This run uses the IHP SG13G2 PDK with a modified .lib file. The gates' delay, capacitance and power values were changed, so the results differ from those of the original IHP SG13G2. The other PDK files (.lef, .gds, wire RC) are unchanged.

### src/rtl/sd_spi_host_cmd_pkg.sv
// Shared definitions for the SPI-mode SD command initiator: FSM states,
// command indices, R1 masks, frame constants and the serial CRC7 step.
package sd_spi_host_cmd_pkg;

  typedef enum logic [2:0] {
    ST_IDLE,
    ST_INIT,
    ST_SEND,
    ST_WAIT,
    ST_RECV,
    ST_TRAIL,
    ST_DONE
  } state_t;

  localparam logic [5:0] CMD0   = 6'd0;
  localparam logic [5:0] CMD8   = 6'd8;
  localparam logic [5:0] CMD17  = 6'd17;
  localparam logic [5:0] CMD55  = 6'd55;
  localparam logic [5:0] ACMD41 = 6'd41;

  localparam logic [7:0] R1_IDLE    = 8'h01;
  localparam logic [7:0] R1_ILLEGAL = 8'h04;

  localparam logic [1:0] START_BITS = 2'b01;
  localparam logic       STOP_BIT   = 1'b1;

  localparam logic [6:0] CRC7_POLY  = 7'h09;

  // One serial step of x^7 + x^3 + 1, message bits entering MSB first.
  function automatic logic [6:0] crc7_step(input logic [6:0] crc, input logic din);
    logic fb;
    fb = din ^ crc[6];
    return {crc[5:0], 1'b0} ^ (fb ? CRC7_POLY : 7'h00);
  endfunction

endpackage

### src/rtl/sd_spi_host_cmd_crc7.sv
// Serial CRC7 accumulator for SD command frames; cleared per frame and fed
// one bit per rising SCLK while the first 40 frame bits are on the wire.
module sd_crc7
  import sd_spi_host_cmd_pkg::*;
(
  input  logic       clk,
  input  logic       clr,
  input  logic       en,
  input  logic       bit_in,
  output logic [6:0] crc
);

  always_ff @(posedge clk) begin
    if (clr) begin
      crc <= 7'h00;
    end else if (en) begin
      crc <= crc7_step(crc, bit_in);
    end
  end

endmodule

### src/rtl/sd_spi_host_cmd.sv
// Host-side SPI-mode SD command initiator: power-up dummy clocks, 48-bit
// command frames with CRC7, and R1 response capture with timeout.
module sd_spi_host_cmd
  import sd_spi_host_cmd_pkg::*;
#(
  parameter int CLK_DIV      = 4,
  parameter int INIT_CLOCKS  = 80,
  parameter int RESP_TIMEOUT = 8
) (
  input  logic        CLK,
  input  logic        RST,
  input  logic        init_req,
  input  logic        cmd_req,
  input  logic [5:0]  cmd_idx,
  input  logic [31:0] cmd_arg,
  output logic        busy,
  output logic        done,
  output logic [7:0]  resp,
  output logic        timeout,
  output logic        sd_cs,
  output logic        sd_clk,
  output logic        sd_di,
  input  logic        sd_do
);

  localparam int DIV_W  = $clog2(CLK_DIV + 1);
  localparam int INIT_W = $clog2(INIT_CLOCKS + 1);
  localparam int TO_W   = $clog2(RESP_TIMEOUT * 8 + 1);

  localparam logic [DIV_W-1:0]  DIV_LAST  = DIV_W'(CLK_DIV - 1);
  localparam logic [INIT_W-1:0] INIT_LAST = INIT_W'(INIT_CLOCKS);
  localparam logic [TO_W-1:0]   TO_LAST   = TO_W'(RESP_TIMEOUT * 8);

  state_t            state;
  logic [DIV_W-1:0]  div_cnt;
  logic [5:0]        bit_cnt;
  logic [INIT_W-1:0] init_cnt;
  logic [TO_W-1:0]   to_cnt;
  logic              got_start;

  logic [47:0]       tx_sr;
  logic [7:0]        rx_sr;
  logic [6:0]        crc;

  logic active;
  logic tick;
  logic sclk_rise;
  logic sclk_fall;
  logic accept_cmd;
  logic crc_en;

  always_comb begin
    active     = (state != ST_IDLE) && (state != ST_DONE);
    tick       = active && (div_cnt == DIV_LAST);
    sclk_rise  = tick && !sd_clk;
    sclk_fall  = tick && sd_clk;
    accept_cmd = (state == ST_IDLE) && cmd_req && !init_req;
    crc_en     = (state == ST_SEND) && sclk_rise && (bit_cnt < 6'd40);
  end

  sd_crc7 u_crc7 (
    .clk    (CLK),
    .clr    (accept_cmd),
    .en     (crc_en),
    .bit_in (tx_sr[47]),
    .crc    (crc)
  );

  // Datapath shifters: tx_sr[47] always mirrors the bit currently on sd_di.
  always_ff @(posedge CLK) begin
    if (accept_cmd) begin
      tx_sr <= {START_BITS, cmd_idx, cmd_arg, 7'h00, STOP_BIT};
    end else if ((state == ST_SEND) && sclk_fall) begin
      if (bit_cnt == 6'd39) begin
        tx_sr <= {crc, STOP_BIT, 40'h0};
      end else begin
        tx_sr <= {tx_sr[46:0], 1'b1};
      end
    end

    if ((state == ST_WAIT) && sclk_rise) begin
      rx_sr <= 8'h00;
    end else if ((state == ST_RECV) && sclk_rise) begin
      rx_sr <= {rx_sr[6:0], sd_do};
    end
  end

  // Control FSM, SCLK divider and pin drivers; transitions land on falling SCLK.
  always_ff @(posedge CLK or posedge RST) begin
    if (RST) begin
      state     <= ST_IDLE;
      div_cnt   <= '0;
      bit_cnt   <= '0;
      init_cnt  <= '0;
      to_cnt    <= '0;
      got_start <= 1'b0;
      busy      <= 1'b0;
      done      <= 1'b0;
      resp      <= 8'hFF;
      timeout   <= 1'b0;
      sd_cs     <= 1'b1;
      sd_clk    <= 1'b0;
      sd_di     <= 1'b1;
    end else begin
      done <= 1'b0;
      if (active) begin
        div_cnt <= tick ? '0 : div_cnt + DIV_W'(1);
        if (tick) begin
          sd_clk <= ~sd_clk;
        end
      end

      case (state)
        ST_IDLE: begin
          div_cnt <= '0;
          if (init_req) begin
            state    <= ST_INIT;
            busy     <= 1'b1;
            timeout  <= 1'b0;
            init_cnt <= '0;
            sd_cs    <= 1'b1;
            sd_di    <= 1'b1;
          end else if (cmd_req) begin
            state   <= ST_SEND;
            busy    <= 1'b1;
            timeout <= 1'b0;
            bit_cnt <= '0;
            sd_cs   <= 1'b0;
            sd_di   <= START_BITS[1];
          end
        end

        ST_INIT: begin
          if (sclk_rise) begin
            init_cnt <= init_cnt + INIT_W'(1);
          end
          if (sclk_fall && (init_cnt == INIT_LAST)) begin
            state <= ST_DONE;
            done  <= 1'b1;
            busy  <= 1'b0;
          end
        end

        ST_SEND: begin
          if (sclk_fall) begin
            if (bit_cnt == 6'd47) begin
              state     <= ST_WAIT;
              sd_di     <= 1'b1;
              to_cnt    <= '0;
              got_start <= 1'b0;
            end else begin
              bit_cnt <= bit_cnt + 6'd1;
              sd_di   <= (bit_cnt == 6'd39) ? crc[6] : tx_sr[46];
            end
          end
        end

        ST_WAIT: begin
          if (sclk_rise) begin
            to_cnt    <= to_cnt + TO_W'(1);
            got_start <= ~sd_do;
          end
          if (sclk_fall) begin
            if (got_start) begin
              state   <= ST_RECV;
              bit_cnt <= '0;
            end else if (to_cnt == TO_LAST) begin
              state   <= ST_TRAIL;
              resp    <= 8'hFF;
              timeout <= 1'b1;
              sd_cs   <= 1'b1;
              bit_cnt <= '0;
            end
          end
        end

        ST_RECV: begin
          if (sclk_rise) begin
            bit_cnt <= bit_cnt + 6'd1;
          end
          if (sclk_fall && (bit_cnt == 6'd7)) begin
            state   <= ST_TRAIL;
            resp    <= rx_sr;
            sd_cs   <= 1'b1;
            bit_cnt <= '0;
          end
        end

        ST_TRAIL: begin
          if (sclk_rise) begin
            bit_cnt <= bit_cnt + 6'd1;
          end
          if (sclk_fall && (bit_cnt == 6'd8)) begin
            state <= ST_DONE;
            done  <= 1'b1;
            busy  <= 1'b0;
          end
        end

        ST_DONE: begin
          state <= ST_IDLE;
        end

        default: begin
          state <= ST_IDLE;
        end
      endcase
    end
  end

endmodule

### config.mk
export PLATFORM = ihp-sg13g2
export DESIGN_NAME = sd_spi_host_cmd
export DESIGN_NICKNAME = d
export VERILOG_FILES = /design/src/rtl/sd_spi_host_cmd_pkg.sv /design/src/rtl/sd_spi_host_cmd_crc7.sv /design/src/rtl/sd_spi_host_cmd.sv
export SDC_FILE = /design/constraint.sdc
export NUM_CORES = 1
export LEC_CHECK = 0
export BUFFER_PORTS_ARGS = -buffer_cell sg13g2_buf_4
export CELL_PAD_IN_SITES_DETAIL_PLACEMENT = 1
export CELL_PAD_IN_SITES_GLOBAL_PLACEMENT = 2
export CORE_ASPECT_RATIO = 1.25
export CORE_MARGIN = 20
export CORE_UTILIZATION = 25
export CTS_CLUSTER_DIAMETER = 200
export DETAILED_ROUTE_END_ITERATION = 7
export LIB_FILES = /design/modified/sg13g2_stdcell_typ_1p20V_25C.lib
export PLACE_DENSITY = 0.57
export SYNTH_ARGS = -nofsm -noshare
export SYNTH_HDL_FRONTEND = slang
export SYNTH_SLANG_ARGS = --single-unit
export TNS_END_PERCENT = 30
### constraint.sdc
create_clock -name CLK -period 2.6 [get_ports CLK]
set_clock_uncertainty 0.2 [all_clocks]
set_input_delay 0.13 -clock CLK [delete_from_list [all_inputs] [get_ports CLK]]
set_output_delay 0.13 -clock CLK [all_outputs]
set_load 0.005 [all_outputs]
### ihp-sg13g2_excerpts/config.mk
# Some lines of ihp-sg13g2/config.mk
# The design's config.mk overrides what is set with ?=.
export DONT_USE_CELLS += \
sg13g2_lgcp_1 \
sg13g2_sighold \
sg13g2_slgcp_1 \
sg13g2_dfrbp_2
export CORE_MARGIN ?= 17.5
export PLACE_DENSITY ?= 0.65
export MIN_ROUTING_LAYER    ?= Metal2
export MAX_ROUTING_LAYER    ?= Metal5
### ihp-sg13g2_excerpts/tech.lef
# Some lines of ihp-sg13g2/lef/sg13g2_tech.lef
LAYER Metal1
  TYPE ROUTING ;
  DIRECTION HORIZONTAL ;
  PITCH 0.42 ;
  WIDTH 0.16 ;
END Metal1
LAYER Metal2
  TYPE ROUTING ;
  DIRECTION VERTICAL ;
  PITCH 0.48 ;
  WIDTH 0.20 ;
END Metal2
LAYER Metal3
  TYPE ROUTING ;
  DIRECTION HORIZONTAL ;
  PITCH 0.42 ;
  WIDTH 0.20 ;
END Metal3
LAYER Metal4
  TYPE ROUTING ;
  DIRECTION VERTICAL ;
  PITCH 0.48 ;
  WIDTH 0.20 ;
END Metal4
LAYER Metal5
  TYPE ROUTING ;
  DIRECTION HORIZONTAL ;
  PITCH 0.42 ;
  WIDTH 0.20 ;
END Metal5
# Some lines of ihp-sg13g2/lef/sg13g2_stdcell.lef
SITE CoreSite
  CLASS CORE ;
  SIZE 0.48 BY 3.78 ;
END CoreSite
### ihp-sg13g2_excerpts/setRC.tcl
# Some lines of ihp-sg13g2/setRC.tcl
# kohm/um and pF/um, for estimates until the routed wires are extracted.
set_layer_rc -layer Metal2 -resistance 2.53519E-03 -capacitance 1.69121E-04
set_layer_rc -layer Metal3 -resistance 1.54329E-03 -capacitance 1.82832E-04
set_layer_rc -layer Metal4 -resistance 6.31424E-04 -capacitance 1.66454E-04
set_layer_rc -layer Metal5 -resistance 6.84051E-04 -capacitance 8.57431E-05
set_wire_rc -signal -resistance 2.07259E-03 -capacitance 1.73072E-04
set_wire_rc -clock -resistance 2.48603E-03 -capacitance 1.44812E-04
### ihp-sg13g2_excerpts/modified/cells.lib
/* Modified .lib (not the original IHP SG13G2 values) */
/* Excerpt of the modified library that the flow read. It holds, for a selection of cell families,
   the type with the most instances after synthesis of the first run. Some cells of the worst setup
   path after layout of the first run are included. Delay tables are given for some arcs of that
   path, cut to the rows and columns near its slews and loads. The other tables are samples, cut to
   their first index points. Everything else is left out. */
/* /design/modified/sg13g2_stdcell_typ_1p20V_25C.lib (modified) */
library (sg13g2_stdcell_typ_1p20V_25C) {
  delay_model : table_lookup;
  capacitive_load_unit (1,pf);
  leakage_power_unit : "1pW";
  time_unit : "1ns";
  voltage_unit : "1V";
  nom_voltage : 1.2;
  power_lut_template (POWER_7x7ds1) {
    variable_1 : input_transition_time;
    variable_2 : total_output_net_capacitance;
  }
  lu_table_template (TIMING_DELAY_7x7ds1) {
    variable_1 : input_net_transition;
    variable_2 : total_output_net_capacitance;
  }
  power_lut_template (passive_POWER_7x1ds1) {
    variable_1 : input_transition_time;
  }
  cell (sg13g2_a21oi_1) {
    area : 9.072;
    pin (Y) {
      direction : "output";
      function : "!((A1*A2)+B1)";
      timing () {
        related_pin : "A1";
        timing_sense : negative_unate;
        timing_type : combinational;
        cell_rise (TIMING_DELAY_7x7ds1) {
          index_1 ("0.0966, 0.174");
          index_2 ("0.001, 0.0234");
          values ( \
            "0.0581182, 0.16893", \
            "0.0693893, 0.190762" \
          );
        }
      }
    }
    pin (A1) {
      direction : "input";
      capacitance : 0.00298378;
    }
    pin (A2) {
      direction : "input";
      capacitance : 0.003019;
    }
    pin (B1) {
      direction : "input";
      capacitance : 0.00284951;
    }
  }
  cell (sg13g2_a22oi_1) {
    area : 10.8486;
    cell_leakage_power : 86.0963;
    pin (Y) {
      direction : "output";
      function : "!((A1*A2)+(B1*B2))";
    }
    pin (A1) {
      direction : "input";
      capacitance : 0.00307257;
    }
    pin (A2) {
      direction : "input";
      capacitance : 0.00306473;
    }
    pin (B1) {
      direction : "input";
      capacitance : 0.00300749;
    }
    pin (B2) {
      direction : "input";
      capacitance : 0.00298524;
    }
  }
  cell (sg13g2_and2_1) {
    area : 9.072;
    cell_leakage_power : 50.9157;
    pin (X) {
      direction : "output";
      function : "(A*B)";
      timing () {
        related_pin : "A";
        timing_sense : positive_unate;
        timing_type : combinational;
        cell_rise (TIMING_DELAY_7x7ds1) {
          index_1 ("0.0186, 0.0966, 0.174");
          index_2 ("0.001, 0.0234, 0.039");
          values ( \
            "0.0643086, 0.13103, 0.173421", \
            "0.0955326, 0.163198, 0.205516", \
            "0.116023, 0.184489, 0.227027" \
          );
        }
      }
    }
    pin (A) {
      direction : "input";
      capacitance : 0.00223745;
    }
    pin (B) {
      direction : "input";
      capacitance : 0.00223179;
    }
  }
  cell (sg13g2_buf_1) {
    area : 7.2576;
    cell_leakage_power : 44.1268;
    pin (X) {
      direction : "output";
      function : "A";
      timing () {
        related_pin : "A";
        timing_sense : positive_unate;
        timing_type : combinational;
        cell_rise (TIMING_DELAY_7x7ds1) {
          index_1 ("0.0186, 0.0966, 0.174");
          index_2 ("0.0234, 0.039, 0.0648");
          values ( \
            "0.0910989, 0.125524, 0.182347", \
            "0.11789, 0.152371, 0.209105", \
            "0.134915, 0.169331, 0.22616" \
          );
        }
      }
    }
    pin (A) {
      direction : "input";
      capacitance : 0.00248973;
    }
  }
  cell (sg13g2_dfrbpq_1) {
    area : 48.9888;
    cell_leakage_power : 260.363;
    pin (Q) {
      direction : "output";
      function : "IQ";
      timing () {
        related_pin : "CLK";
        timing_sense : non_unate;
        timing_type : rising_edge;
        cell_rise (TIMING_DELAY_7x7ds1) {
          index_1 ("0.0186, 0.0966, 0.174");
          index_2 ("0.001, 0.0234, 0.039, 0.0648");
          values ( \
            "0.131302, 0.186107, 0.222492, 0.282863", \
            "0.162862, 0.21815, 0.254633, 0.314703", \
            "0.184424, 0.23961, 0.276084, 0.336144" \
          );
        }
      }
    }
    pin (CLK) {
      direction : "input";
      capacitance : 0.00265889;
      internal_power () {
        rise_power (passive_POWER_7x1ds1) {
          index_1 ("0.0186, 0.0966");
          values ( \
            "0.0175644, 0.0169502" \
          );
        }
      }
    }
    pin (D) {
      direction : "input";
      capacitance : 0.00136284;
    }
    pin (RESET_B) {
      direction : "input";
      capacitance : 0.00488319;
    }
    ff (IQ,IQN) {
      clear : "RESET_B'";
      clocked_on : "CLK";
      next_state : "D";
    }
  }
  cell (sg13g2_inv_1) {
    area : 5.4432;
    cell_leakage_power : 50.4026;
    pin (Y) {
      direction : "output";
      function : "!(A)";
      timing () {
        related_pin : "A";
        timing_sense : negative_unate;
        timing_type : combinational;
        cell_rise (TIMING_DELAY_7x7ds1) {
          index_1 ("0.0186, 0.0966, 0.174");
          index_2 ("0.001, 0.0234, 0.039");
          values ( \
            "0.0255002, 0.105272, 0.15889", \
            "0.0493934, 0.15795, 0.213704", \
            "0.0613295, 0.199677, 0.261934" \
          );
        }
      }
    }
    pin (A) {
      direction : "input";
      capacitance : 0.00301082;
    }
  }
  cell (sg13g2_mux2_1) {
    area : 18.144;
    cell_leakage_power : 118.243;
    pin (X) {
      direction : "output";
      function : "(!S*A0)+(S*A1)";
      timing () {
        related_pin : "A0";
        timing_sense : positive_unate;
        timing_type : combinational;
        cell_rise (TIMING_DELAY_7x7ds1) {
          index_1 ("0.0186, 0.0966");
          index_2 ("0.001, 0.0234");
          values ( \
            "0.10809, 0.204709", \
            "0.156678, 0.253753" \
          );
        }
      }
    }
    pin (A0) {
      direction : "input";
      capacitance : 0.00269713;
    }
    pin (A1) {
      direction : "input";
      capacitance : 0.00279807;
    }
    pin (S) {
      direction : "input";
      capacitance : 0.0048988;
    }
  }
  cell (sg13g2_nand2_1) {
    area : 7.2576;
    cell_leakage_power : 34.9356;
    pin (Y) {
      direction : "output";
      function : "!(A*B)";
      timing () {
        related_pin : "B";
        timing_sense : negative_unate;
        timing_type : combinational;
        cell_fall (TIMING_DELAY_7x7ds1) {
          index_1 ("0.174, 0.3294, 0.6408, 1.263");
          index_2 ("0.001, 0.0234");
          values ( \
            "0.0902449, 0.239558", \
            "0.112646, 0.302055", \
            "0.142404, 0.3993", \
            "0.184691, 0.543079" \
          );
        }
      }
      internal_power () {
        related_pin : "B";
        rise_power (POWER_7x7ds1) {
          index_1 ("0.0186, 0.0966");
          index_2 ("0.001, 0.0234, 0.039");
          values ( \
            "0.00191815, 0.00206323, 0.00203896", \
            "0.00176814, 0.00192937, 0.00193448" \
          );
        }
      }
    }
    pin (A) {
      direction : "input";
      capacitance : 0.00357855;
    }
    pin (B) {
      direction : "input";
      capacitance : 0.00369287;
    }
  }
  cell (sg13g2_nor2_1) {
    area : 7.2576;
    cell_leakage_power : 33.1694;
    pin (Y) {
      direction : "output";
      function : "!(A+B)";
    }
    pin (A) {
      direction : "input";
      capacitance : 0.00370963;
    }
    pin (B) {
      direction : "input";
      capacitance : 0.00356125;
    }
  }
  cell (sg13g2_nor2b_1) {
    area : 9.072;
    pin (Y) {
      direction : "output";
      function : "!(A+!B_N)";
      timing () {
        related_pin : "B_N";
        timing_sense : positive_unate;
        timing_type : combinational;
        cell_rise (TIMING_DELAY_7x7ds1) {
          index_1 ("0.0186, 0.0966, 0.174");
          index_2 ("0.001, 0.0234");
          values ( \
            "0.103522, 0.292607", \
            "0.151818, 0.341258", \
            "0.182864, 0.372565" \
          );
        }
      }
    }
    pin (A) {
      direction : "input";
      capacitance : 0.00356665;
    }
    pin (B_N) {
      direction : "input";
      capacitance : 0.00276443;
    }
  }
  cell (sg13g2_nor3_2) {
    area : 16.3296;
    pin (Y) {
      direction : "output";
      function : "!(A+B+C)";
      timing () {
        related_pin : "B";
        timing_sense : negative_unate;
        timing_type : combinational;
        cell_rise (TIMING_DELAY_7x7ds1) {
          index_1 ("0.174, 0.3294, 0.6408");
          index_2 ("0.001, 0.0468");
          values ( \
            "0.149479, 0.467532", \
            "0.175416, 0.539533", \
            "0.208027, 0.661069" \
          );
        }
      }
    }
    pin (A) {
      direction : "input";
      capacitance : 0.00702682;
    }
    pin (B) {
      direction : "input";
      capacitance : 0.0070172;
    }
    pin (C) {
      direction : "input";
      capacitance : 0.00679766;
    }
  }
  cell (sg13g2_o21ai_1) {
    area : 9.072;
    cell_leakage_power : 86.1152;
    pin (Y) {
      direction : "output";
      function : "!((A1+A2)*B1)";
      timing () {
        related_pin : "A1";
        timing_sense : negative_unate;
        timing_type : combinational;
        cell_rise (TIMING_DELAY_7x7ds1) {
          index_1 ("0.0186, 0.0966, 0.174");
          index_2 ("0.001, 0.0234, 0.039");
          values ( \
            "0.062831, 0.210209, 0.311125", \
            "0.0896274, 0.24067, 0.341852", \
            "0.107051, 0.266739, 0.368291" \
          );
        }
      }
      internal_power () {
        related_pin : "B1";
        rise_power (POWER_7x7ds1) {
          index_1 ("0.0186, 0.0966, 0.174");
          index_2 ("0.001, 0.0234, 0.039");
          values ( \
            "0.00262373, 0.00341938, 0.00340757", \
            "0.00238613, 0.00305371, 0.00311408", \
            "0.00261584, 0.0028296, 0.00304085" \
          );
        }
      }
    }
    pin (A1) {
      direction : "input";
      capacitance : 0.00310183;
    }
    pin (A2) {
      direction : "input";
      capacitance : 0.00307335;
    }
    pin (B1) {
      direction : "input";
      capacitance : 0.00295286;
    }
  }
  cell (sg13g2_or2_1) {
    area : 9.072;
    cell_leakage_power : 42.5112;
    pin (X) {
      direction : "output";
      function : "(A+B)";
      timing () {
        related_pin : "A";
        timing_sense : positive_unate;
        timing_type : combinational;
        cell_rise (TIMING_DELAY_7x7ds1) {
          index_1 ("0.0186, 0.0966, 0.174");
          index_2 ("0.001, 0.0234, 0.039");
          values ( \
            "0.0704584, 0.152926, 0.207217", \
            "0.116913, 0.200035, 0.254393", \
            "0.146871, 0.23108, 0.285386" \
          );
        }
      }
    }
    pin (A) {
      direction : "input";
      capacitance : 0.002765;
    }
    pin (B) {
      direction : "input";
      capacitance : 0.00257277;
    }
  }
  cell (sg13g2_tiehi) {
    area : 7.2576;
    cell_leakage_power : 24.3878;
    pin (L_HI) {
      direction : "output";
      function : "1";
    }
  }
  cell (sg13g2_xnor2_1) {
    area : 14.5152;
    cell_leakage_power : 83.7498;
    pin (Y) {
      direction : "output";
      function : "!(A^B)";
      timing () {
        related_pin : "A";
        timing_sense : non_unate;
        timing_type : combinational;
        cell_rise (TIMING_DELAY_7x7ds1) {
          index_1 ("0.0186, 0.0966");
          index_2 ("0.001, 0.0234, 0.039");
          values ( \
            "0.0718029, 0.246068, 0.364778", \
            "0.108158, 0.28853, 0.40772" \
          );
        }
      }
    }
    pin (A) {
      direction : "input";
      capacitance : 0.00477852;
    }
    pin (B) {
      direction : "input";
      capacitance : 0.00432506;
    }
  }
}
(results with the modified .lib)
== Use of the excerpt's cells after synthesis of the first run ==
Instances and area
  nand2_1: count 138, total area 1001.5 um2
  dfrbpq_1: count 104, total area 5094.8 um2
  o21ai_1: count 54, total area 489.9 um2
  a22oi_1: count 42, total area 455.6 um2
  a21oi_1: count 40, total area 362.9 um2
  nor2_1: count 28, total area 203.2 um2
  inv_1: count 25, total area 136.1 um2
  buf_1: count 23, total area 166.9 um2
  nor2b_1: count 12, total area 108.9 um2
  mux2_1: count 9, total area 163.3 um2
  and2_1: count 9, total area 81.6 um2
  nor3_2: count 7, total area 114.3 um2
  or2_1: count 5, total area 45.4 um2
  xnor2_1: count 2, total area 29.0 um2
  tiehi: count 1, total area 7.3 um2
  other types (19): count 95, total area 1094.1 um2
  all cells: count 594, total area 9554.9 um2

== Cell delays on the worst setup path of the routed design of the first run ==
Loads are pin plus wire capacitance. Wire resistance can move a delay away from a plain table lookup.
Start of the path
  path type: register to register
  clock arrival at the launching flip-flop: 0.2409 ns
Arcs
  dfrbpq_1: pins CLK->Q, transitions rise->rise, input wire delay 0.0000 ns, input slew 0.0227 ns, load 0.0320 pF, arc delay 0.2074 ns, output arrival 0.4483 ns
  buf_1: pins A->X, transitions rise->rise, input wire delay 0.0006 ns, input slew 0.1135 ns, load 0.0240 pF, arc delay 0.1227 ns, output arrival 0.5716 ns
  buf_1: pins A->X, transitions rise->rise, input wire delay 0.0003 ns, input slew 0.0824 ns, load 0.0390 pF, arc delay 0.1469 ns, output arrival 0.7188 ns
  nor2b_1: pins B_N->Y, transitions rise->rise, input wire delay 0.0006 ns, input slew 0.1295 ns, load 0.0168 pF, arc delay 0.2991 ns, output arrival 1.0185 ns
  nand2_1: pins B->Y, transitions rise->fall, input wire delay 0.0001 ns, input slew 0.2302 ns, load 0.0208 pF, arc delay 0.2432 ns, output arrival 1.2618 ns
  nor3_2: pins B->Y, transitions fall->rise, input wire delay 0.0003 ns, input slew 0.1921 ns, load 0.0454 pF, arc delay 0.4648 ns, output arrival 1.7269 ns
  nand2_1: pins B->Y, transitions rise->fall, input wire delay 0.0009 ns, input slew 0.4579 ns, load 0.0058 pF, arc delay 0.1712 ns, output arrival 1.8990 ns
  a21oi_1: pins A1->Y, transitions fall->rise, input wire delay 0.0000 ns, input slew 0.1153 ns, load 0.0025 pF, arc delay 0.0683 ns, output arrival 1.9673 ns
At the end point
  arrival time: 1.9674 ns
  data required time: 2.5380 ns
  slack: 0.5707 ns

(results with the modified .lib)
==> results of run 1 <==
-- where the power goes --
group,internal [mW],switching [mW]
registers,3.25,0.00668
clock network,1.17,0.510
logic,0.0860,0.0391
-- critical path: cells and delay by family (launching register included) --
family,cells,cell delay [ns]
AO/OA/AOI/OAI,1,0.07
buffers and inverters,2,0.27
flip-flops,1,0.21
AND/OR/NAND/NOR,4,1.17
-- timing repair --
item                                   4_1_cts  5_1_grt
hold buffers                                41        0
gates resized for setup                      0        0
setup buffers                                0        0
endpoints found under the hold margin       43        0
-- routing by layer --
metal / vias up / share of wire [%] / track usage, %
Metal1: 2395 / - / -
Metal2: 1990 / 56 / 13.1
Metal3: 35 / 43 / 7.63
Metal4: 0 / 1.1 / 0.120
Metal5: - / 0 / 0
-- metrics by stage --
stage          utilization, %  instances  total power, mW
2_1_floorplan               -        656             3.30
3_3_place_gp             28.5        713             3.35
3_5_place_dp             28.5        713             3.36
4_1_cts                  32.4        779             5.11
5_1_grt                  32.4        779             5.17
6_report                 32.4        779             5.06
-- cell usage in the layout (no fill, tap or decap), drive strengths merged, types with 4 or more instances in the layout --
master | netlist | final
inv | 25 | 25
nor3 | 14 | 14
a22oi | 42 | 42
nand3b | 4 | 4
nor2 | 29 | 29
nand3 | 20 | 20
buf | 45 | 127
a21oi | 41 | 41
dfrbpq | 104 | 104
and3 | 5 | 5
mux2 | 9 | 9
dlygate4sd3 | 0 | 41
nand2 | 140 | 140
and2 | 9 | 9
or2 | 5 | 5
a21o | 6 | 6
o21ai | 54 | 54
nor2b | 12 | 12
tiehi | 1 | 63
nand2b | 13 | 13
nand4 | 4 | 4
-- cell type report --
| type | instances | area (um^2) |
|---|---|---|
| fill | 2646 | 25400 |
| sequential | 104 | 5090 |
| multi-input combinational | 419 | 3850 |
| inverter | 25 | 136 |
| tie | 63 | 457 |
| clock buffer | 25 | 822 |
| timing repair buffer | 143 | 1820 |
-- cells by family (layout without fill, tap and decap cells) --
logic type / count (synthesis) / count (layout) / share of synthesized area (%)
xor gates and xnor gates: 4 / 4 / 0.608
muxes: 9 / 9 / 1.71
and+or+nand+nor: 261 / 261 / 23.0
buffers and inverters: 70 / 193 / 6.36
DFF: 104 / 104 / 53.3
AOI/OAI and AO/OA: 145 / 145 / 14.9
other: 1 / 63 / 0.0760
-- flip-flops by register name (all words and copies together), names as in the netlist, 6 cells and up --
register	count
bit_cnt	6
init_cnt	7
resp	8
rx_sr	8
to_cnt	7
tx_sr	48
u_crc7.crc	7
-- worst paths after layout --
check                                 startpoint               endpoint  slack [ns]  depth (start not counted)
setup / recovery            state[2]$_DFFE_PP0P_  rx_sr[2]$_SDFFE_PP0P_        0.57                          7
hold / removal                               RST       busy$_DFFE_PP0P_        0.03                          2
setup reg to reg            state[2]$_DFFE_PP0P_  rx_sr[2]$_SDFFE_PP0P_        0.57                          7
hold reg to reg            rx_sr[7]$_SDFFE_PP0P_    resp[7]$_DFFE_PP1P_        0.04                          1
max in group asynchronous                    RST    resp[2]$_DFFE_PP1P_        1.78                          4
min in group CLK           rx_sr[7]$_SDFFE_PP0P_    resp[7]$_DFFE_PP1P_        0.04                          1
==> results.toml, run 1 <==
[worst_setup_path]
path_class = "flop to flop"
slowest_delay_ns = 0.46
crit_slowest_cell = "nor3_2"
crit_arrival_ns = 1.97
cp_data_required_time_ns = 2.54
crit_fanout = 8
startpoint_type = "flop"
end_kind = "flop"
crit_path_cell_trace = "buf_1, buf_1, nor2b_1, nand2_1, nor3_2, nand2_1, a21oi_1"

[floorplanning]
die_h_um = 259
n_tap_cell = 0
num_io_pins = 57
die_w_um = 215
num_rows = 57
core_um2 = 37500
die-area_um2 = 55600
start_util_pct = 25.5

[detailed_routing]
drt_iter0_drc = 138
dr_wl_metal4_um = 210
ant_nets = 0
vias_per_cell = 5.67
metal3WireLength_mm = 8.63
routed_wl_mm = 20.0
metal2_length_mm = 11.1
drc = 0
wl_per_cell_um = 25.7
drtPass1Iterations = 4
vias = 4420

[synth]
synth.avg_cell_area_um2 = 16.1
synth_cell_type_count = 34
synth_top_area_cell = "dfrbpq_1"
ys_seq_area_share_pct = 53.3
ys_ff_latch = 104
synth_ff_type = "dfrbpq_1"
yosys-top-cells-count = "138 x nand2_1, 104 x dfrbpq_1, 54 x o21ai_1"
netlist_area_um2 = 9560
synthCells = 594
yosysWarnings = 1
yosys.cell_count.top_type = "nand2_1"
synth_top_area_share_pct = 53.3
synth_area_leaders = "dfrbpq_1 53%, nand2_1 10%, o21ai_1 5.1%, a22oi_1 4.8%, a21oi_1 3.8%"

[clock_network]
clk_pin_slew_ns = 0.02
h-tree-depth = 4
clockBufferDepth = 2
cts.sinks = 104
clock-root-buffer = "buf_8"
clock_latency_ns = 0.24
cts_buffers = 17
cts_tree = "built"

[cells_and_area]
antennaDiodeCount = 0
final_layout_size_suffix_gt1_share_pct = 12.2
nets = 816
area_delta_synth_final_pct = 27.4
stdcell_area_um2 = 12200

[sta]
holdWs_ns = 0.0273
finalSetupTns_ns = 0
max_slew_margin_pct = 81.7
tightestPinTransition_ns = 0.458
setup_viol = 0
drv_fanout = 1
max_freq_mhz = 493
worst_slack_ns = 0.571
post-route-period-util_pct = 78.1
rsz0062_at_grt = "false"
final-hold-violation-count = 0
fin_crit_ns = 2.03
slew_violations = 0

[placed_design]
dpl-instance-area_um2 = 10700
hpwl_mm = 15.5
pre_cts_ws_ns = 0.566
place_congestion = 0.502
io_buffers = 56

[run_status]
violations = "max-fanout violations"
status = "finished, violations left"

[global_routing]
track_usage_pct = 5.06
grt_start_max_net_pins = 17
grt-ovfl-total = 0
antenna_found_initial = 0
grt_first_pass_wirelength_mm = 32.2
grt_pass1_vias = 4923

[worst_hold_path]
hold_class = "input port to asynchronous set/reset pin"

[power_and_ir_drop]
ir_drop_uv = 5820
power_density_nw_per_um2 = 416
p_leak_nw = 682

[run]
drv_cap = 0
Power figures use the tool's default switching activity.
==> run 2: changes to the inputs <==
clock period = 2 ns   (was 2.6 ns; I/O delays follow)
(results with the modified .lib)
==> run 2 against run 1 <==
  * The flow still finishes with violations (max-fanout violations)
  * Global-route usage up 0.15 points
  * Critical path type unchanged
  * Hold slack better by 0.015 ns
  * Non-clock buffer count is 12 higher
  * Sequential share of layout area down 0.41 points
  * Fmax up 13%
==> results.toml, run 2 (synthesis results as in run 1) <==
[floorplanning]
core_um2 = 37500
num_rows = 57
num_io_pins = 57
die-area_um2 = 55600
n_tap_cell = 0
start_util_pct = 25.5
die_h_um = 259
die_w_um = 215

[clock_network]
cts.sinks = 104
cts_tree = "built"
cts_buffers = 17
clk_pin_slew_ns = 0.02
cts_setup_buffers = 0
h-tree-depth = 4
clockBufferDepth = 2
clock_latency_ns = 0.24
clock-root-buffer = "buf_8"

[power_and_ir_drop]
fin_total_pwr_mw = 6.57
power_density_nw_per_um2 = 535
ir_drop_uv = 6390
p_leak_nw = 679

[sta]
drv_fanout = 1
setup_viol = 0
rsz0062_at_grt = "false"
final-hold-violation-count = 0
finalSetupTns_ns = 0
fin_crit_ns = 1.80
tightestPinTransition_ns = 0.571
max_freq_mhz = 555
max_slew_margin_pct = 77.2
post-route-period-util_pct = 90.1
slew_violations = 0

[cells_and_area]
antennaDiodeCount = 0
regMostFlops = "tx_sr"
stdcell_area_um2 = 12300
reg.largest.list = "tx_sr x48, resp x8, rx_sr x8"
seq_area_um2 = 5090
final_common_cell = "nand2_1"
multi_input_area_um2 = 3850
fillCellCount = 2661
nets = 828
final_core_util_pct = 32.7
final_layout_size_suffix_gt1_share_pct = 13.5
layout_common_cells = "137 x nand2_1, 104 x dfrbpq_1, 63 x tiehi"
largest_register_ffs = 48
area_delta_synth_final_pct = 28.7

[detailed_routing]
vias_per_cell = 5.80
drtPass1Iterations = 4
wl_per_cell_um = 26.0
routed_wl_mm = 20.6
drt_iter0_drc = 187
ant_nets = 0
vias = 4590
drc = 0

[worst_setup_path]
crit_arrival_ns = 1.74
end_kind = "flop"
critPathMostFrequentCell = "buf_1"
crit_slowest_cell = "and3_1"
r2r_cells = 8
path_class = "flop to flop"
cp_data_required_time_ns = 1.94
reg2reg_slack_ns = 0.20
startpoint_type = "flop"
slowest_delay_ns = 0.25
crit_fanout = 8
crit_path_cell_trace = "buf_1, xnor2_1, a21o_1, nor2_1, and3_1, buf_1, nand2b_1, a21oi_1"

[global_routing]
grt_start_max_net_pins = 17
metal3_usage_pct = 7.93
grt_use_metal4_pct = 0
metal2_usage_pct = 13.5
grt_first_pass_wirelength_mm = 33.0
top_usage_layer = "Metal2"
track_usage_pct = 5.21
grt_pass1_vias = 5073
grt-ovfl-total = 0
antenna_found_initial = 0

[placed_design]
io_buffers = 56
hpwl_mm = 16.1
dpl-instance-area_um2 = 10800
place_congestion = 0.505

[run]
drv_cap = 0

[worst_hold_path]
hold_class = "flop to flop"
holdPathStages = 1

[run_status]
status = "finished, violations left"
violations = "max-fanout violations"
==> run 2: cell types whose count changed in the layout (fill, tap and decap cells not counted) <==
cell / before / now
buf_2: 9 / 20
dlygate4sd3_1: 41 / 42
nand2_1: 138 / 137
nand2_2: 2 / 3
==> run 2: metal layers <==
layer,routed length [um],vias up
Metal5,0,-
Metal4,238,0
Metal3,8770,45
Metal2,11600,2123
Metal1,-,2422
==> run 2: worst paths after layout <==
path,from,to
worst max-delay path,state[1]$_DFFE_PP0P_,u_crc7.crc[2]$_SDFFE_PP0P_
worst min-delay path,rx_sr[7]$_SDFFE_PP0P_,resp[7]$_DFFE_PP1P_
worst max register to register,state[1]$_DFFE_PP0P_,u_crc7.crc[2]$_SDFFE_PP0P_
worst min register to register,rx_sr[7]$_SDFFE_PP0P_,resp[7]$_DFFE_PP1P_
max in group asynchronous,RST,bit_cnt[3]$_DFFE_PP0P_
min in group asynchronous,RST,sd_cs$_DFFE_PP1P_
==> run 2: where the power goes <==
| group | switching [mW] | internal, mW | total [mW] |
|---|---|---|---|
| registers | 0.00898 | 4.22 | 4.23 |
| logic | 0.0519 | 0.112 | 0.164 |
| clock network | 0.655 | 1.52 | 2.18 |
| total | 0.716 | 5.86 | 6.57 |
==> run 2: layout make-up <==
class | instances | area share (%)
multi-input cells | 419 | 31.3
inverters | 25 | 1.11
clock buffers | 25 | 6.69
tie cells | 63 | 3.72
flip-flops and latches | 104 | 41.4
repair buffers | 155 | 15.7
==> run 2: through the flow <==
step           hold WS (ns)  setup WS [ns]  instances
3_5_place_dp         0.0461          0.170        724
2_1_floorplan      -0.00499          0.468        656
5_1_grt              0.0629         0.0396        791
4_1_cts              0.0485          0.163        791
3_3_place_gp         0.0415          0.192        724
6_report             0.0427          0.199        791
==> run 2: repair_timing <==
action | 4_1_cts | 5_1_grt
resized for setup | 0 | 1
setup endpoints to repair | 0 | 1
hold endpoints to repair | 45 | 0
hold buffers | 42 | 0
==> run 2: critical path: cells and delay by family (launching register included) <==
| family | cells | cell delay [ns] |
|---|---|---|
| AOI/OAI and AO/OA | 2 | 0.26 |
| xor gates and xnor gates | 1 | 0.14 |
| and+or+nand+nor | 3 | 0.53 |
| buffers and inverters | 2 | 0.34 |
| DFF | 1 | 0.23 |
==> run 3: changes to the inputs <==
==> constraint.sdc (replaced) <==
create_clock -name CLK -period 2 [get_ports CLK]
set_clock_uncertainty 0.2 [all_clocks]
set_input_delay 0.2 -clock CLK [delete_from_list [all_inputs] [get_ports CLK]]
set_output_delay 0.2 -clock CLK [all_outputs]
set_load 0.005 [all_outputs]
(results with the modified .lib)
==> run 3 against run 2 <==
  * The run still ends with max-fanout violations unresolved
  * Sequential power barely moved
  * Die area did not move
  * Global-route usage is 0.11 points lower
  * Critical path type unchanged
  * Largest power group unchanged
==> results.toml, run 3 (synthesis results as in run 1) <==
[sta]
rsz0062_at_grt = "false"
tightestPinTransition_ns = 0.563
final-hold-violation-count = 0
finalSetupTns_ns = 0
drv_fanout = 1
max_slew_margin_pct = 77.6
setup_viol = 0
max_freq_mhz = 548
post-route-period-util_pct = 91.2
fin_crit_ns = 1.82
slew_violations = 0

[run_status]
status = "finished, violations left"
violations = "max-fanout violations"

[global_routing]
grt_pass1_vias = 4960
antenna_found_initial = 0
track_usage_pct = 5.10
grt_start_max_net_pins = 17
grt_first_pass_wirelength_mm = 32.4
grt-ovfl-total = 0

[cells_and_area]
antennaDiodeCount = 0
layout_common_cells = "138 x nand2_1, 104 x dfrbpq_1, 63 x tiehi"
regMostFlops = "tx_sr"
nets = 828
largest_register_ffs = 48
fillCellCount = 2685
final_common_cell = "nand2_1"
area_delta_synth_final_pct = 28.4
final_layout_size_suffix_gt1_share_pct = 13.0
reg.largest.list = "tx_sr x48, resp x8, rx_sr x8"
final_core_util_pct = 32.7

[detailed_routing]
vias_per_cell = 5.67
drtPass1Iterations = 4
wl_per_cell_um = 26.0
metal2_length_mm = 11.6
metal3WireLength_mm = 8.72
routed_wl_mm = 20.5
dr_wl_metal4_um = 200
ant_nets = 0
drc = 0
drt_iter0_drc = 131
vias = 4484

[floorplanning]
die_h_um = 259
n_tap_cell = 0
die_w_um = 215
num_rows = 57
die-area_um2 = 55600
core_um2 = 37500
start_util_pct = 25.5
num_io_pins = 57

[clock_network]
cts_buffers = 17
clk_pin_slew_ns = 0.02
cts.sinks = 104
h-tree-depth = 4
clock_latency_ns = 0.24
clock-root-buffer = "buf_8"
clockBufferDepth = 2
cts_tree = "built"

[worst_hold_path]
hp-start = "rx_sr[7]$_SDFFE_PP0P_"
hold_class = "flop to flop"
min_to = "resp[7]$_DFFE_PP1P_"
holdPathStages = 1

[worst_setup_path]
timing.rr.end = "busy$_DFFE_PP0P_"
crit_fanout = 7
r2r-start = "div_cnt[0]$_DFFE_PP0P_"
cp_data_required_time_ns = 1.93
end_kind = "flop"
r2r_cells = 7
startpoint_type = "flop"
path_class = "flop to flop"
reg2reg_slack_ns = 0.18
crit_arrival_ns = 1.76

[placed_design]
hpwl_mm = 16.1
place_congestion = 0.501
io_buffers = 56

[power_and_ir_drop]
power_density_nw_per_um2 = 535
p_leak_nw = 676
ir_drop_uv = 20800

[run]
drv_cap = 0
==> run 3: how the worst max path moves through the flow <==
stage / slack, ns / end / depth (start not counted) / from
final: 0.18 / busy$_DFFE_PP0P_ / 7 / div_cnt[0]$_DFFE_PP0P_
after global routing: 0.02 / tx_sr[32]$_DFFE_PP_ / 8 / state[2]$_DFFE_PP0P_
after CTS: 0.18 / to_cnt[2]$_DFFE_PP0P_ / 8 / state[1]$_DFFE_PP0P_
after detailed placement: 0.19 / to_cnt[2]$_DFFE_PP0P_ / 8 / state[1]$_DFFE_PP0P_
after global placement: 0.21 / to_cnt[2]$_DFFE_PP0P_ / 8 / state[1]$_DFFE_PP0P_
after floorplan: 0.47 / tx_sr[46]$_SDFFE_PP1P_ / 6 / bit_cnt[1]$_DFFE_PP0P_
==> run 3: report_power, final <==
part	total [mW]	internal [mW]	switching [mW]
logic	0.161	0.109	0.0516
clock network	2.18	1.52	0.654
registers	4.23	4.22	0.00905
==> run 3: metal layers <==
layer   vias up  part of all wire [%]  track usage (%)
Metal1     2418                     -                -
Metal2     2027                    57             13.1
Metal3       39                    42             7.77
Metal4        0                  0.97           0.0560
Metal5        -                     0                0
==> run 3: area by class of cell <==
class / count / area [um^2] / area share, %
Sequential cell: 104 / 5090 / 41.5
Multi-Input combinational cell: 419 / 3850 / 31.4
Timing Repair Buffer: 155 / 1910 / 15.6
Clock buffer: 25 / 822 / 6.70
Tie cell: 63 / 457 / 3.73
Inverter: 25 / 136 / 1.11
==> run 3: critical path, stage by stage (launching register included) <==
cell	delay [ns]
dfrbpq_1	0.21
and2_1	0.16
nand3_1	0.23
buf_1	0.16
o21ai_1	0.15
nand2_1	0.16
nor3_2	0.20
mux2_1	0.26
==> run 3: per-stage QoR <==
stage	hold WS, ns	area [um^2]	std cells	worst slack, ns	total power, mW
after floorplan	0.0207	10000	656	0.468	4.29
after global placement	0.0362	10800	727	0.208	4.36
after detailed placement	0.0380	10800	727	0.188	4.36
after CTS	0.0287	12300	791	0.179	6.63
after global routing	0.0547	12300	791	0.0187	6.72
final	0.0376	12300	791	0.175	6.57
==> run 3: what timing repair did <==
item | 4_1_cts | 5_1_grt
hold endpoints to repair | 40 | 0
setup buffers | 0 | 0
hold buffers | 39 | 0
gates resized for setup | 0 | 0
